## src/rtl/mmio_uart_tx_pkg.sv

```systemverilog
// rtl/mmio_uart_tx_pkg.sv - shared types and constants for the MMIO UART transmitter
package mmio_uart_pkg;

  typedef enum logic [1:0] {
    IDLE  = 2'd0,
    START = 2'd1,
    DATA  = 2'd2,
    STOP  = 2'd3
  } uart_state_e;

  localparam logic [1:0] OFF_DATA   = 2'd0;
  localparam logic [1:0] OFF_STATUS = 2'd1;
  localparam logic [1:0] OFF_DIV    = 2'd2;

  localparam int STAT_BUSY    = 0;
  localparam int STAT_FULL    = 1;
  localparam int STAT_EMPTY   = 2;
  localparam int STAT_OVF     = 3;
  localparam int STAT_CNT_LSB = 4;

endpackage

```

## src/rtl/mmio_uart_tx_if.sv

```systemverilog
// rtl/mmio_uart_tx_if.sv - processor data-bus responder interface (same-cycle read, edge-sampled write)
interface mmio_uart_tx_if;
  logic [31:0] addr;
  logic        write_en;
  logic [31:0] write_data;
  logic [31:0] read_data;

  modport master (output addr, output write_en, output write_data, input read_data);
  modport slave  (input addr, input write_en, input write_data, output read_data);
endinterface

```

## src/rtl/mmio_uart_tx_sync_fifo.sv

```systemverilog
// rtl/mmio_uart_tx_sync_fifo.sv - synchronous FIFO with head-visible dout; caller guarantees legal push/pop
module sync_fifo #(
  parameter int WIDTH = 8,
  parameter int DEPTH = 8
) (
  input  logic                     clk,
  input  logic                     rst,
  input  logic                     push,
  input  logic                     pop,
  input  logic [WIDTH-1:0]         din,
  output logic [WIDTH-1:0]         dout,
  output logic                     full,
  output logic                     empty,
  output logic [$clog2(DEPTH):0]   count
);
  localparam int AW = $clog2(DEPTH);

  logic [WIDTH-1:0] r_mem [DEPTH];
  logic [AW-1:0]    r_wr_ptr;
  logic [AW-1:0]    r_rd_ptr;
  logic [AW:0]      r_count;

  // Storage has no reset; only pointers and count define validity.
  always_ff @(posedge clk) begin
    if (push) r_mem[r_wr_ptr] <= din;
  end

  always_ff @(posedge clk) begin
    if (rst) begin
      r_wr_ptr <= '0;
      r_rd_ptr <= '0;
      r_count  <= '0;
    end else begin
      if (push) r_wr_ptr <= r_wr_ptr + AW'(1);
      if (pop)  r_rd_ptr <= r_rd_ptr + AW'(1);
      case ({push, pop})
        2'b10:   r_count <= r_count + (AW+1)'(1);
        2'b01:   r_count <= r_count - (AW+1)'(1);
        default: r_count <= r_count;
      endcase
    end
  end

  assign dout  = r_mem[r_rd_ptr];
  assign full  = (r_count == (AW+1)'(DEPTH));
  assign empty = (r_count == '0);
  assign count = r_count;
endmodule

```

## src/rtl/mmio_uart_tx.sv

```systemverilog
// rtl/mmio_uart_tx.sv - memory-mapped 8N1 UART transmitter with TX FIFO and baud divisor
module mmio_uart_tx
  import mmio_uart_pkg::*;
#(
  parameter logic [31:0] BASE_ADDR   = 32'h0000_0400,
  parameter int          FIFO_DEPTH  = 8,
  parameter logic [15:0] DEFAULT_DIV = 16'd434
) (
  input  logic           clk,
  input  logic           rst,
  mmio_uart_tx_if.slave  bus,
  output logic           tx,
  output logic           irq
);
  localparam int CW = $clog2(FIFO_DEPTH) + 1;

  logic          w_sel;
  logic [1:0]    w_off;
  logic          w_wr_data;
  logic          w_wr_status;
  logic          w_wr_div;
  logic          w_push;
  logic          w_pop;
  logic          w_full;
  logic          w_empty;
  logic          w_empty_next;
  logic [CW-1:0] w_count;
  logic [7:0]    w_fifo_dout;
  logic [31:0]   w_status;
  logic          w_cyc_last;
  logic          w_tx_next;
  logic          w_unused_bits;

  uart_state_e   r_state, w_state_next;
  logic [7:0]    r_shift, w_shift_next;
  logic [2:0]    r_bit, w_bit_next;
  logic [15:0]   r_cyc, w_cyc_next;
  logic [15:0]   r_div_shadow, w_div_shadow_next;
  logic [15:0]   r_div;
  logic          r_ovf;
  logic          r_tx;
  logic          r_irq;

  assign w_sel         = (bus.addr[31:4] == BASE_ADDR[31:4]);
  assign w_off         = bus.addr[3:2];
  assign w_wr_data     = w_sel && bus.write_en && (w_off == OFF_DATA);
  assign w_wr_status   = w_sel && bus.write_en && (w_off == OFF_STATUS);
  assign w_wr_div      = w_sel && bus.write_en && (w_off == OFF_DIV);
  assign w_unused_bits = ^{bus.addr[1:0], bus.write_data[31:16]};

  // A full FIFO still accepts a byte when the serializer frees the head this cycle.
  assign w_push = w_wr_data && (!w_full || w_pop);

  sync_fifo #(.WIDTH(8), .DEPTH(FIFO_DEPTH)) u_fifo (
    .clk   (clk),
    .rst   (rst),
    .push  (w_push),
    .pop   (w_pop),
    .din   (bus.write_data[7:0]),
    .dout  (w_fifo_dout),
    .full  (w_full),
    .empty (w_empty),
    .count (w_count)
  );

  always_ff @(posedge clk) begin
    if (rst) begin
      r_div <= DEFAULT_DIV;
      r_ovf <= 1'b0;
    end else begin
      if (w_wr_div) r_div <= (bus.write_data[15:0] == 16'd0) ? 16'd1 : bus.write_data[15:0];
      if (w_wr_status)                r_ovf <= 1'b0;
      else if (w_wr_data && !w_push)  r_ovf <= 1'b1;
    end
  end

  always_ff @(posedge clk) begin
    if (rst) begin
      r_state      <= IDLE;
      r_shift      <= '0;
      r_bit        <= '0;
      r_cyc        <= '0;
      r_div_shadow <= DEFAULT_DIV;
      r_tx         <= 1'b1;
      r_irq        <= 1'b1;
    end else begin
      r_state      <= w_state_next;
      r_shift      <= w_shift_next;
      r_bit        <= w_bit_next;
      r_cyc        <= w_cyc_next;
      r_div_shadow <= w_div_shadow_next;
      r_tx         <= w_tx_next;
      r_irq        <= (w_state_next == IDLE) && w_empty_next;
    end
  end

  assign w_cyc_last = (r_cyc == r_div_shadow - 16'd1);

  always_comb begin
    w_state_next      = r_state;
    w_shift_next      = r_shift;
    w_bit_next        = r_bit;
    w_cyc_next        = r_cyc;
    w_div_shadow_next = r_div_shadow;
    case (r_state)
      IDLE: begin
        if (!w_empty) begin
          w_state_next      = START;
          w_shift_next      = w_fifo_dout;
          w_div_shadow_next = r_div;
          w_cyc_next        = '0;
          w_bit_next        = '0;
        end
      end
      START: begin
        if (w_cyc_last) begin
          w_state_next = DATA;
          w_cyc_next   = '0;
        end else begin
          w_cyc_next = r_cyc + 16'd1;
        end
      end
      DATA: begin
        if (w_cyc_last) begin
          w_cyc_next   = '0;
          w_shift_next = {1'b0, r_shift[7:1]};
          if (r_bit == 3'd7) w_state_next = STOP;
          else               w_bit_next   = r_bit + 3'd1;
        end else begin
          w_cyc_next = r_cyc + 16'd1;
        end
      end
      STOP: begin
        if (w_cyc_last) begin
          w_state_next = IDLE;
          w_cyc_next   = '0;
        end else begin
          w_cyc_next = r_cyc + 16'd1;
        end
      end
      default: w_state_next = IDLE;
    endcase
  end

  // tx is registered from the next state so the line level lines up with the state it belongs to.
  always_comb begin
    w_pop = (r_state == IDLE) && !w_empty;
    case (w_state_next)
      START:   w_tx_next = 1'b0;
      DATA:    w_tx_next = w_shift_next[0];
      default: w_tx_next = 1'b1;
    endcase
    w_empty_next = ((w_count == '0) && !w_push) ||
                   ((w_count == CW'(1)) && w_pop && !w_push);
  end

  always_comb begin
    w_status                          = '0;
    w_status[STAT_BUSY]               = (r_state != IDLE);
    w_status[STAT_FULL]               = w_full;
    w_status[STAT_EMPTY]              = w_empty;
    w_status[STAT_OVF]                = r_ovf;
    w_status[STAT_CNT_LSB +: CW]      = w_count;
  end

  always_comb begin
    bus.read_data = '0;
    if (w_sel) begin
      case (w_off)
        OFF_STATUS: bus.read_data = w_status;
        OFF_DIV:    bus.read_data = {16'd0, r_div};
        default:    bus.read_data = '0;
      endcase
    end
  end

  assign tx  = r_tx;
  assign irq = r_irq;
endmodule

```

## src/flat_wrapper.sv

```systemverilog
// flat-port wrapper written by rule: the top's interface ports become plain ports
module mmio_uart_tx_flat import mmio_uart_pkg::*;
#(
  parameter logic [31:0] BASE_ADDR   = 32'h0000_0400,
  parameter int          FIFO_DEPTH  = 8,
  parameter logic [15:0] DEFAULT_DIV = 16'd434
)
  (clk, rst, tx, irq, bus_addr, bus_write_en, bus_write_data, bus_read_data);
  mmio_uart_tx_if bus_i ();
  input  logic clk;
  input  logic rst;
  output logic tx;
  output logic irq;
  input wire logic [$bits(bus_i.addr)-1:0] bus_addr;
  input wire logic [$bits(bus_i.write_en)-1:0] bus_write_en;
  input wire logic [$bits(bus_i.write_data)-1:0] bus_write_data;
  output wire logic [$bits(bus_i.read_data)-1:0] bus_read_data;
  assign bus_i.addr = bus_addr;
  assign bus_i.write_en = bus_write_en;
  assign bus_i.write_data = bus_write_data;
  assign bus_read_data = bus_i.read_data;
  mmio_uart_tx #(.BASE_ADDR(BASE_ADDR), .FIFO_DEPTH(FIFO_DEPTH), .DEFAULT_DIV(DEFAULT_DIV)) u_core (.clk(clk), .rst(rst), .bus(bus_i), .tx(tx), .irq(irq));
endmodule
```

## config.mk

```make
export PLATFORM = ihp-sg13g2
export DESIGN_NAME = mmio_uart_tx_flat
export DESIGN_NICKNAME = d
export VERILOG_FILES = /design/src/rtl/mmio_uart_tx_pkg.sv /design/src/rtl/mmio_uart_tx_if.sv /design/src/rtl/mmio_uart_tx_sync_fifo.sv /design/src/rtl/mmio_uart_tx.sv /design/src/flat_wrapper.sv
export SDC_FILE = /design/constraint.sdc
export NUM_CORES = 1
export LEC_CHECK = 0
export ABC_AREA = 1
export BUFFER_PORTS_ARGS = -buffer_cell sg13g2_buf_2
export CAP_MARGIN = 5
export CORE_AREA = 30 30 216 219
export DETAILED_ROUTE_END_ITERATION = 10
export DIE_AREA = 0 0 246 249
export GPL_ROUTABILITY_DRIVEN = 0
export SYNTH_ARGS = -nofsm -noshare
export SYNTH_HDL_FRONTEND = slang
export SYNTH_SLANG_ARGS = --single-unit
```

## constraint.sdc

```tcl
create_clock -name clk -period 2 [get_ports clk]
set_input_delay 0.1 -clock clk [delete_from_list [all_inputs] [get_ports clk]]
set_output_delay 0.1 -clock clk [all_outputs]
set_load 0.02 [all_outputs]
```

==> flow_metrics.env, run 1 <==
export IMPL_status="complete, but fails checks"
export IMPL_violations="fanout limit, setup timing"
export IMPL_worstSetupPathType="reg2reg"
export IMPL_slowest_delay_ps=180
export IMPL_setup_worst_path_start="u_core.r_div_shadow[0]$_SDFFE_PP0P_"
export IMPL_grtUsageTotal_pct=6.17
export IMPL_drv_fanout=1
export IMPL_vias=7005
export IMPL_metal2_length_um=16600
export IMPL_drive_gt1_share_pct=12.1
export IMPL_routedWlPerCell_um=22.2
export IMPL_cts_buffer_depth=3
export IMPL_worst_pin_slew_ps=282
export IMPL_p_sw_share_pct=23.9
export IMPL_synth_common_cells="nand2_1 (160), dfrbpq_1 (141), o21ai_1 (132)"
export IMPL_skew_ps=7.49
export IMPL_synth_main_ff_cell="dfrbpq_1"
export IMPL_wl_metal3_um=11400
export IMPL_crit_cells=20
export IMPL_vdd_drop_max_mv=10.3
export IMPL_slew_headroom_pct=88.8
export IMPL_antenna_found_initial=0
export IMPL_hpwlAfterDp_um=22000
export IMPL_wl_metal4_um=879
export IMPL_max_cap_violations=0
export IMPL_r2r_slack_ps=-50
export IMPL_crit_path_end_kind="register"
export IMPL_nets=1358
export IMPL_dr_pass1_iters=5
export IMPL_dp_cells=1209
export IMPL_start_kind="register"
export IMPL_synth_area_leaders="dfrbpq_1 (51%), o21ai_1 (8.8%), nand2_1 (8.6%), nand3_1 (5.7%), a21oi_1 (5.0%)"
export IMPL_grt_max_degree=17
export IMPL_clock_latency_ps=370
export IMPL_vias_per_cell=5.38
export IMPL_crit_chain="nor2_2 -> nand4_1 -> nor3_2 -> nand3_1 -> buf_4 -> nor3_2 -> nand3_1 -> buf_1 -> buf_1 -> nand3_1 -> nand2_1 -> nand3_1 -> nor2b_2 -> nand2_2 -> inv_2 -> nor2_2 -> buf_8 -> buf_1 -> nand2_1 -> a21oi_1"
export IMPL_period_minus_slack_ps=2050
export IMPL_ant_nets=0
export IMPL_setup_viol=23
export IMPL_p_per_area_nw_per_um2=543
export IMPL_grt_pass1_wl_um=44300
export IMPL_synth_seq_cells=141
export IMPL_ys_types=31
export IMPL_synth_area_per_cell_um2=14.4
export IMPL_globalRouteOverflowTotal=0
export IMPL_htree_levels=5
export IMPL_finalNonFillerCells=1302
export IMPL_crit_buf_inv=6
export IMPL_period_share_pct=102
export IMPL_worstRegToRegCells=20
export IMPL_combPwrFrac_pct=18.2
export IMPL_root_buffer="buf_8"
export IMPL_core_um2=34400
export IMPL_dieArea_um2=61300
export IMPL_wl_um=28900
export IMPL_synth_seq_area_share_pct=50.9
export IMPL_p_seq_share_pct=46.0
export IMPL_clockPowerShare_pct=35.8
export IMPL_cp_max_fo=6
export IMPL_path_clk_slew_ps=30
export IMPL_rows=49
export IMPL_cts_sinks=141
export IMPL_top_layer="Metal4"
export IMPL_io_pins=101
export IMPL_max_freq_mhz=488
export IMPL_rr_startpoint="u_core.r_div_shadow[0]$_SDFFE_PP0P_"
export IMPL_drt_iter0_drc=403
export IMPL_start_util_pct=39.4
export IMPL_crit_path_frequent_cell="nand3_1"
export IMPL_p_leak_nw=1130
export IMPL_syn_to_final_growth_pct=30.4
export IMPL_die_x_um=246
export IMPL_total_power_mw=9.60
export IMPL_hold_viol=0
export IMPL_crit_arrival_ps=2290
export IMPL_cts_tree="built"
export IMPL_worst_slack_ps=-48.2
export IMPL_rsz0062_at_grt="true"
export IMPL_timing_rr_end="u_core.r_cyc[15]$_SDFFE_PP0P_"
export IMPL_fin_hold_ws_ps=37.3
export IMPL_hp_class="in2reg"
export IMPL_syn_inst=943
export IMPL_n_antenna_cell=0
export IMPL_power_switching_mw=2.30
export IMPL_p_int_mw=7.31
export IMPL_ys_warn_count=1
export IMPL_post_synth_top_count_cell="nand2_1"
export IMPL_fp_dieH_um=249
export IMPL_yosys_area_top_type_share_pct=50.9
export IMPL_tapCellCount=0
export IMPL_cp_required_ps=2240
export IMPL_cp_endpoint="u_core.r_cyc[15]$_SDFFE_PP0P_"
export IMPL_critPathSlowestCell="dfrbpq_2"
export IMPL_finalMaxSlewViolations=0
export IMPL_yosysTopAreaCell="dfrbpq_1"
export IMPL_port_buffers=66
export IMPL_cts_buffers=49
export IMPL_grt_pass1_vias=6832
export IMPL_drc_errors=0
export IMPL_cpLargestDelayFamily="simple AND/OR/NAND/NOR gates"
export IMPL_synth_area_um2=13600
## through the flow
| stage | cell area [um^2] | TNS [ps] | util [%] | setup slack, ps |
|---|---|---|---|---|
| 2_1_floorplan | 14700 | 0 | - | 83.1 |
| 3_3_place_gp | 15600 | 0 | 45.4 | 37.5 |
| 3_5_place_dp | 15600 | -0.240 | 45.4 | -0.240 |
| 4_1_cts | 17500 | -32.3 | 50.9 | -20.8 |
| 5_1_grt | 17700 | -6860 | 51.4 | -277 |
| 6_report | 17700 | -575 | 51.4 | -48.2 |
## layout make-up
| class | count | area [um^2] |
|---|---|---|
| flip-flops and latches | 141 | 6910 |
| fillers | 2026 | 16700 |
| inverters | 101 | 553 |
| repair buffers | 200 | 1790 |
| clock inverters | 13 | 70.8 |
| multi-input cells | 641 | 5720 |
| clock buffers | 49 | 1500 |
| tie cells | 157 | 1140 |
## power by group through the flow
| stage | Combinational (mW) | Clock (mW) | Sequential, mW |
|---|---|---|---|
| finish | 1.75 | 3.44 | 4.42 |
| CTS | 1.67 | 3.47 | 4.41 |
| detailed placement | 1.63 | 0 | 4.44 |
| floorplan | 1.19 | 0 | 4.38 |
| global route | 1.95 | 3.61 | 4.45 |
| global placement | 1.60 | 0 | 4.44 |
## metal layers
metal,track usage [%],up-vias
Metal1,-,3777
Metal2,16.4,3107
Metal3,9.01,121
Metal4,0.0850,0
Metal5,0,-
## state kept, by name, summed over array words and instances, names as in the netlist, named ones only
| signal | cells |
|---|---|
| u_core.r_div | 16 |
| u_core.u_fifo.count | 4 |
| u_core.tx | 1 |
| u_core.r_cyc | 16 |
| u_core.r_ovf | 1 |
| u_core.u_fifo.r_wr_ptr | 3 |
| u_core.r_bit | 3 |
| u_core.u_fifo.r_rd_ptr | 3 |
| u_core.irq | 1 |
| u_core.u_fifo.r_mem | 64 |
| u_core.r_state | 2 |
| u_core.r_div_shadow | 16 |
| u_core.r_shift | 8 |
## cells in the final DEF (no fill, tap or decap)
cell type | Yosys | routed
nand2_2 | 2 | 6
inv_1 | 99 | 112
nor2b_1 | 13 | 12
nor2b_2 | 2 | 3
nor4_1 | 12 | 10
nand3b_1 | 2 | 2
nand2b_1 | 37 | 37
and3_1 | 7 | 7
nand2_1 | 160 | 156
dfrbpq_2 | 0 | 2
nor4_2 | 0 | 2
a21oi_2 | 1 | 4
buf_2 | 2 | 76
xnor2_1 | 14 | 14
xor2_1 | 2 | 2
buf_1 | 54 | 103
or2_1 | 2 | 2
mux2_1 | 1 | 1
nor2_2 | 2 | 5
a22oi_1 | 9 | 9
nor2_1 | 57 | 54
nor3_2 | 3 | 5
inv_2 | 2 | 2
nand3_1 | 85 | 85
a21oi_1 | 75 | 72
dfrbpq_1 | 141 | 139
buf_16 | 0 | 16
nand4_1 | 7 | 7
buf_8 | 1 | 35
dlygate4sd3_1 | 0 | 18
buf_4 | 1 | 1
tiehi | 1 | 141
tielo | 1 | 16
o21ai_1 | 132 | 132
nor3_1 | 16 | 14
## worst min-delay path by stage
stage,from,cells after the start,slack (ps),to
after detailed placement,u_core.r_ovf$_SDFFE_PP0P_,2,280,u_core.r_ovf$_SDFFE_PP0P_
after CTS,bus_write_data[0],5,10,u_core.r_div[0]$_SDFFE_PP0P_
after global routing,bus_write_data[0],5,70,u_core.r_div[0]$_SDFFE_PP0P_
after global placement,u_core.r_ovf$_SDFFE_PP0P_,2,270,u_core.r_ovf$_SDFFE_PP0P_
final,bus_write_data[0],5,40,u_core.r_div[0]$_SDFFE_PP0P_
after floorplan,rst,1,170,u_core.r_state[1]$_SDFF_PP0_
## tightest hold or removal path, delay by kind of cell
| family | cells | cell delay, ps |
|---|---|---|
| compound gates | 3 | 160 |
| buf+inv | 2 | 80 |
## cells by family (layout without fill, tap and decap cells)
kind of cell    count (synthesis)  in the layout  share of synthesized area (%)
buf+inv                       159            363                           7.38
xor+xnor                       16             16                           1.71
other cells                     2            157                          0.107
compound gates                217            217                           14.7
simple gates                  407            407                           25.1
flops                         141            141                           50.9
mux                             1              1                          0.134
## what timing repair did
item,CTS,global route
setup endpoints to repair,10,31
setup buffers,1,12
hold buffers,18,0
pin swaps,1,10
gates resized for setup,3,21
hold endpoints to repair,22,0
Power figures use the tool's default switching activity.
==> inputs of run 2 (changes only) <==
ABC_AREA = unset   (was 1)
CORE_AREA = 30 30 217 220   (was 30 30 216 219)
DIE_AREA = 0 0 247 250   (was 0 0 246 249)
==> flow_metrics.env, run 2 <==
export IMPL_slowest_delay_ps=220
export IMPL_top_register="u_core.u_fifo.r_mem"
export IMPL_synth_main_ff_cell="dfrbpq_1"
export IMPL_rows=50
export IMPL_cts_sinks=141
export IMPL_start_util_pct=38.8
export IMPL_total_power_mw=7.39
export IMPL_period_share_pct=90.1
export IMPL_worstSetupPathType="reg2reg"
export IMPL_fp_dieH_um=250
export IMPL_critPathSlowestCell="dfrbpq_1"
export IMPL_status="complete, but fails checks"
export IMPL_combPwrFrac_pct=2.2
export IMPL_ys_warn_count=1
export IMPL_port_buffers=66
export IMPL_wl_um=28000
export IMPL_violations="fanout limit"
export IMPL_dr_pass1_iters=5
export IMPL_setup_viol=0
export IMPL_drc_errors=0
export IMPL_core_um2=35300
export IMPL_tapCellCount=0
export IMPL_drv_fanout=1
export IMPL_fin_hold_ws_ps=47.6
export IMPL_synth_seq_cells=141
export IMPL_fin_setup_tns_ps=0
export IMPL_skew_ps=9.07
export IMPL_vias_per_cell=5.69
export IMPL_clockPowerShare_pct=46.6
export IMPL_mostFrequentLayoutCells="dfrbpq_1 (141), tiehi (141), nand2_1 (91)"
export IMPL_cts_buffers=49
export IMPL_largest_reg_flops=64
export IMPL_grt_max_degree=17
export IMPL_power_switching_mw=1.16
export IMPL_rsz0062_at_grt="false"
export IMPL_cts_tree="built"
export IMPL_p_seq_share_pct=51.2
export IMPL_dp_cells=957
export IMPL_grt_pass1_wl_um=43100
export IMPL_syn_to_final_growth_pct=25.3
export IMPL_p_leak_nw=1220
export IMPL_crit_path_end_kind="register"
export IMPL_max_cap_violations=0
export IMPL_cpLargestDelayFamily="simple AND/OR/NAND/NOR gates"
export IMPL_io_pins=101
export IMPL_clock_latency_ps=370
export IMPL_yosysTopAreaCell="dfrbpq_1"
export IMPL_finalNonFillerCells=1039
export IMPL_period_minus_slack_ps=1800
export IMPL_antenna_found_initial=0
export IMPL_htree_levels=5
export IMPL_top_usage_layer="Metal2"
export IMPL_yosys_area_top_type_share_pct=50.4
export IMPL_synth_area_leaders="dfrbpq_1 (50%), mux2_1 (11%), nand2_1 (4.8%), mux4_1 (4.4%), buf_1 (3.9%)"
export IMPL_cts_buffer_depth=3
export IMPL_slew_headroom_pct=87.4
export IMPL_n_antenna_cell=0
export IMPL_grtUsageTotal_pct=6.11
export IMPL_syn_inst=748
export IMPL_drt_iter0_drc=412
export IMPL_grt_pass1_vias=6100
export IMPL_p_sw_share_pct=15.7
export IMPL_synth_area_um2=13700
export IMPL_ys_types=36
export IMPL_post_synth_top_count_cell="dfrbpq_1"
export IMPL_path_clk_slew_ps=30
export IMPL_dp_worst_setup_slack_ps=123
export IMPL_vdd_drop_max_mv=19.5
export IMPL_hpwlAfterDp_um=21200
export IMPL_p_per_area_nw_per_um2=431
export IMPL_dieArea_um2=61800
export IMPL_drive_gt1_share_pct=12.6
export IMPL_crit_chain="nor4_2 -> buf_1 -> nand3_1 -> mux2_1 -> a22oi_1 -> nand4_1 -> buf_2 -> a21o_1 -> buf_2 -> nand3_1 -> o21ai_1"
export IMPL_start_kind="register"
export IMPL_worst_pin_slew_ps=316
export IMPL_max_freq_mhz=555
export IMPL_hp_class="in2reg"
export IMPL_die_x_um=247
export IMPL_cp_max_fo=6
export IMPL_routedWlPerCell_um=27.0
export IMPL_synth_seq_area_share_pct=50.4
export IMPL_hold_viol=0
export IMPL_root_buffer="buf_8"
export IMPL_ant_nets=0
export IMPL_crit_arrival_ps=2040
export IMPL_synth_area_per_cell_um2=18.3
export IMPL_nets=1095
export IMPL_vias=5912
export IMPL_synth_common_cells="dfrbpq_1 (141), nand2_1 (91), mux2_1 (80)"
export IMPL_finalMaxSlewViolations=0
export IMPL_p_int_mw=6.23
export IMPL_cp_required_ps=2240
export IMPL_metal3_usage_pct=8.53
export IMPL_worst_slack_ps=197
export IMPL_use_metal4_pct=0.0636
export IMPL_crit_buf_inv=3
export IMPL_globalRouteOverflowTotal=0
export IMPL_grt_use_metal2_pct=16.8
-- run 2: cell count changes after synthesis, sizes merged, moves of 14 or more --
| cell | before | now |
|---|---|---|
| buf | 58 | 84 |
| and2 | 0 | 14 |
| nor4 | 12 | 26 |
| o21ai | 132 | 34 |
| mux4 | 0 | 16 |
| inv | 101 | 17 |
| a21oi | 76 | 36 |
| nand3 | 85 | 33 |
| nor2 | 59 | 40 |
| nand2 | 162 | 91 |
| nand2b | 37 | 5 |
| mux2 | 1 | 82 |
-- run 2: cell families (layout without fill, tap and decap cells) --
logic type | count (synthesis) | in the layout | share of synthesized area [%]
XOR/XNOR | 28 | 28 | 2.97
flip-flops | 141 | 141 | 50.4
other | 2 | 157 | 0.106
multiplexers | 98 | 98 | 15.3
AND/OR/NAND/NOR | 278 | 278 | 18.4
buffers and inverters | 101 | 237 | 5.65
AO/OA/AOI/OAI | 100 | 100 | 7.16
-- run 2: power groups by stage --
stage                     sequential, mW  combinational [mW]  clock [mW]
after floorplan                     3.82              0.0798           0
after global placement              3.82               0.129           0
after detailed placement            3.82               0.130           0
after CTS                           3.78               0.153        3.47
after global routing                3.78               0.180        3.61
final                               3.79               0.160        3.45
-- run 2: worst register-to-register path, stage by stage, from the launching register on --
cell	delay, ps
dfrbpq_1	220
nor4_2	190
buf_1	140
nand3_1	140
mux2_1	160
a22oi_1	120
nand4_1	130
buf_2	140
a21o_1	190
buf_2	130
nand3_1	60
o21ai_1	60
-- run 2: worst paths after layout --
path	start	slack, ps	cells past startpoint	end
setup reg to reg	u_core.r_div_shadow[4]$_SDFFE_PP1P_	200	11	u_core.r_shift[1]$_SDFFE_PP0P_
setup / recovery	u_core.r_div_shadow[4]$_SDFFE_PP1P_	200	11	u_core.r_shift[1]$_SDFFE_PP0P_
hold / removal	bus_write_en	50	4	u_core.r_div[5]$_SDFFE_PP1P_
hold reg to reg	u_core.r_ovf$_SDFFE_PP0P_	290	2	u_core.r_ovf$_SDFFE_PP0P_
-- run 2: final cells by class --
| class | instances | area, um^2 |
|---|---|---|
| sequential | 141 | 6910 |
| tie | 157 | 1140 |
| clock buffer | 49 | 1500 |
| inverter | 17 | 92.5 |
| fill | 2060 | 18100 |
| clock inverter | 13 | 70.8 |
| timing repair buffer | 158 | 1440 |
| multi-input combinational | 504 | 6010 |
-- run 2: what timing repair did --
action / 4_1_cts / 5_1_grt
hold endpoints to repair: 33 / 0
endpoints found under the setup margin: 0 / 19
setup buffers: 0 / 2
hold buffers: 18 / 0
gates resized for setup: 0 / 2
-- run 2: metrics by stage --
step	instance area, um^2	utilization (%)
final	17200	48.6
after global routing	17200	48.6
after CTS	17100	48.6
after detailed placement	15300	43.3
after global placement	15300	43.3
after floorplan	14800	-
-- run 2: metal layers --
layer | part of all wire, % | routed length, um | vias up
Metal1 | - | - | 3154
Metal4 | 3.2 | 891 | 2
Metal2 | 58 | 16300 | 2624
Metal3 | 39 | 10800 | 132
Metal5 | 0.043 | 12 | -
==> inputs of run 3 (changes only) <==
CELL_PAD_IN_SITES_DETAIL_PLACEMENT = 1   (was unset)
CELL_PAD_IN_SITES_GLOBAL_PLACEMENT = 2   (was unset)
CORE_AREA = 30 30 227 230   (was 30 30 217 220)
DIE_AREA = 0 0 257 260   (was 0 0 247 250)
PLACE_DENSITY = 0.86   (was unset)
TNS_END_PERCENT = 20   (was unset)
==> flow_metrics.env, run 3 (synthesis results as in run 2) <==
export IMPL_cp_max_fo=6
export IMPL_slowest_delay_ps=220
export IMPL_rr_startpoint="u_core.r_div_shadow[8]$_SDFFE_PP1P_"
export IMPL_r2r_slack_ps=160
export IMPL_crit_path_end_kind="register"
export IMPL_globalRouteOverflowTotal=0
export IMPL_status="complete, but fails checks"
export IMPL_clock_latency_ps=380
export IMPL_mostFrequentLayoutCells="dfrbpq_1 (141), tiehi (141), nand2_1 (91)"
export IMPL_vias=5883
export IMPL_cts_buffers=49
export IMPL_rows=52
export IMPL_p_seq_share_pct=51.1
export IMPL_critPathSlowestCell="dfrbpq_1"
export IMPL_grt_pass1_wl_um=46000
export IMPL_metal3_usage_pct=9.01
export IMPL_top_register="u_core.u_fifo.r_mem"
export IMPL_core_um2=38600
export IMPL_hold_viol=0
export IMPL_use_metal4_pct=0
export IMPL_slew_headroom_pct=82.5
export IMPL_wl_um=29900
export IMPL_nets=1090
export IMPL_port_buffers=66
export IMPL_worstRegToRegCells=11
export IMPL_timing_rr_end="u_core.r_shift[4]$_SDFFE_PP0P_"
export IMPL_die_x_um=257
export IMPL_max_cap_violations=0
export IMPL_n_antenna_cell=0
export IMPL_skew_ps=17.2
export IMPL_crit_chain="nor4_2 -> nand4_1 -> buf_1 -> mux2_2 -> a22oi_1 -> nand4_1 -> buf_2 -> a21o_1 -> buf_2 -> nand3_1 -> o21ai_1"
export IMPL_cp_required_ps=2250
export IMPL_finalMaxSlewViolations=0
export IMPL_routedWlPerCell_um=28.9
export IMPL_start_util_pct=35.5
export IMPL_worstSetupPathType="reg2reg"
export IMPL_dieArea_um2=66800
export IMPL_dp_cells=953
export IMPL_p_int_mw=6.23
export IMPL_violations="fanout limit"
export IMPL_drc_errors=0
export IMPL_io_pins=101
export IMPL_ant_nets=0
export IMPL_tapCellCount=0
export IMPL_multi_input_comb_area_um2=6010
export IMPL_dr_pass1_iters=4
export IMPL_period_minus_slack_ps=1840
export IMPL_grt_use_metal2_pct=15.6
export IMPL_p_sw_share_pct=15.8
export IMPL_min_from="bus_write_en"
export IMPL_clockPowerShare_pct=46.7
export IMPL_cts_buffer_depth=3
export IMPL_cts_sinks=141
export IMPL_htree_levels=5
export IMPL_syn_to_final_growth_pct=25.0
export IMPL_top_usage_layer="Metal2"
export IMPL_seqCellArea_um2=6910
export IMPL_p_per_area_nw_per_um2=432
export IMPL_grt_pass1_vias=6489
export IMPL_path_clk_slew_ps=30
export IMPL_holdPathEnd="u_core.r_ovf$_SDFFE_PP0P_"
export IMPL_combPwrFrac_pct=2.2
export IMPL_antenna_found_initial=0
export IMPL_grt_max_degree=17
export IMPL_largest_reg_flops=64
export IMPL_final_util_pct=44.4
export IMPL_min_path_cells=5
export IMPL_power_switching_mw=1.17
export IMPL_crit_arrival_ps=2090
export IMPL_drt_iter0_drc=243
export IMPL_n_fill_cell=2607
export IMPL_setup_viol=0
export IMPL_max_freq_mhz=543
export IMPL_drv_fanout=1
export IMPL_root_buffer="buf_8"
export IMPL_fp_dieH_um=260
export IMPL_worst_pin_slew_ps=439
export IMPL_start_kind="register"
export IMPL_grtUsageTotal_pct=6.00
export IMPL_vdd_drop_max_mv=8.29
export IMPL_period_share_pct=92.0
export IMPL_drive_gt1_share_pct=12.9
export IMPL_p_leak_nw=1340
export IMPL_vias_per_cell=5.69
export IMPL_hpwlAfterDp_um=22500
export IMPL_cts_tree="built"
export IMPL_finalNonFillerCells=1034
export IMPL_hp_class="in2reg"
run 3: critical path, delay by kind of cell (launching register included):
family          cells  cell delay (ps)
mux                 1              150
flops               1              220
buf+inv             3              410
simple gates        4              580
compound gates      3              360
run 3: repair_timing:
| item | CTS | global route |
|---|---|---|
| setup buffers | 0 | 1 |
| hold buffers | 18 | 0 |
| setup endpoints to repair | 0 | 16 |
| resized for setup | 0 | 2 |
| hold endpoints to repair | 25 | 0 |
run 3: per-stage QoR:
step	instance area (um^2)	total power [mW]	hold slack [ps]	setup WS, ps	setup TNS, ps
final	17100	7.40	90.7	159	0
after global routing	17100	7.60	115	-9.86	-9.86
after CTS	17100	7.43	76.1	111	0
after detailed placement	15300	3.95	273	140	0
after global placement	15300	3.95	274	156	0
after floorplan	14800	3.90	210	197	0
run 3: per-layer routing:
layer / wire length, um / share of wire [%]
Metal2: 17500 / 58
Metal3: 12100 / 40
Metal4: 330 / 1.1
Metal5: 0 / 0
run 3: power groups by stage:
stage          Sequential (mW)  Combinational [mW]  Clock (mW)
2_1_floorplan             3.82              0.0798           0
3_5_place_dp              3.82               0.131           0
3_3_place_gp              3.82               0.130           0
4_1_cts                   3.78               0.154        3.49
5_1_grt                   3.78               0.181        3.64
6_report                  3.78               0.160        3.46
run 3: worst max path at each step:
| stage | cells after the start | to | startpoint |
|---|---|---|---|
| floorplan | 11 | u_core.r_bit[2]$_SDFFE_PP0P_ | u_core.r_div_shadow[3]$_SDFFE_PP0P_ |
| global placement | 11 | u_core.r_shift[5]$_SDFFE_PP0P_ | u_core.r_div_shadow[8]$_SDFFE_PP1P_ |
| detailed placement | 11 | u_core.r_shift[4]$_SDFFE_PP0P_ | u_core.r_div_shadow[8]$_SDFFE_PP1P_ |
| CTS | 11 | u_core.r_shift[4]$_SDFFE_PP0P_ | u_core.r_div_shadow[8]$_SDFFE_PP1P_ |
| global route | 10 | u_core.r_bit[1]$_SDFFE_PP0P_ | u_core.r_div_shadow[8]$_SDFFE_PP1P_ |
| finish | 11 | u_core.r_shift[4]$_SDFFE_PP0P_ | u_core.r_div_shadow[8]$_SDFFE_PP1P_ |
run 3: area by class of cell:
cell class / instances / area share, %
clock buffer: 49 / 8.78
clock inverter: 13 / 0.413
tie: 157 / 6.65
multi-input combinational: 504 / 35.1
timing repair buffer: 153 / 8.23
inverter: 17 / 0.540
sequential: 141 / 40.3
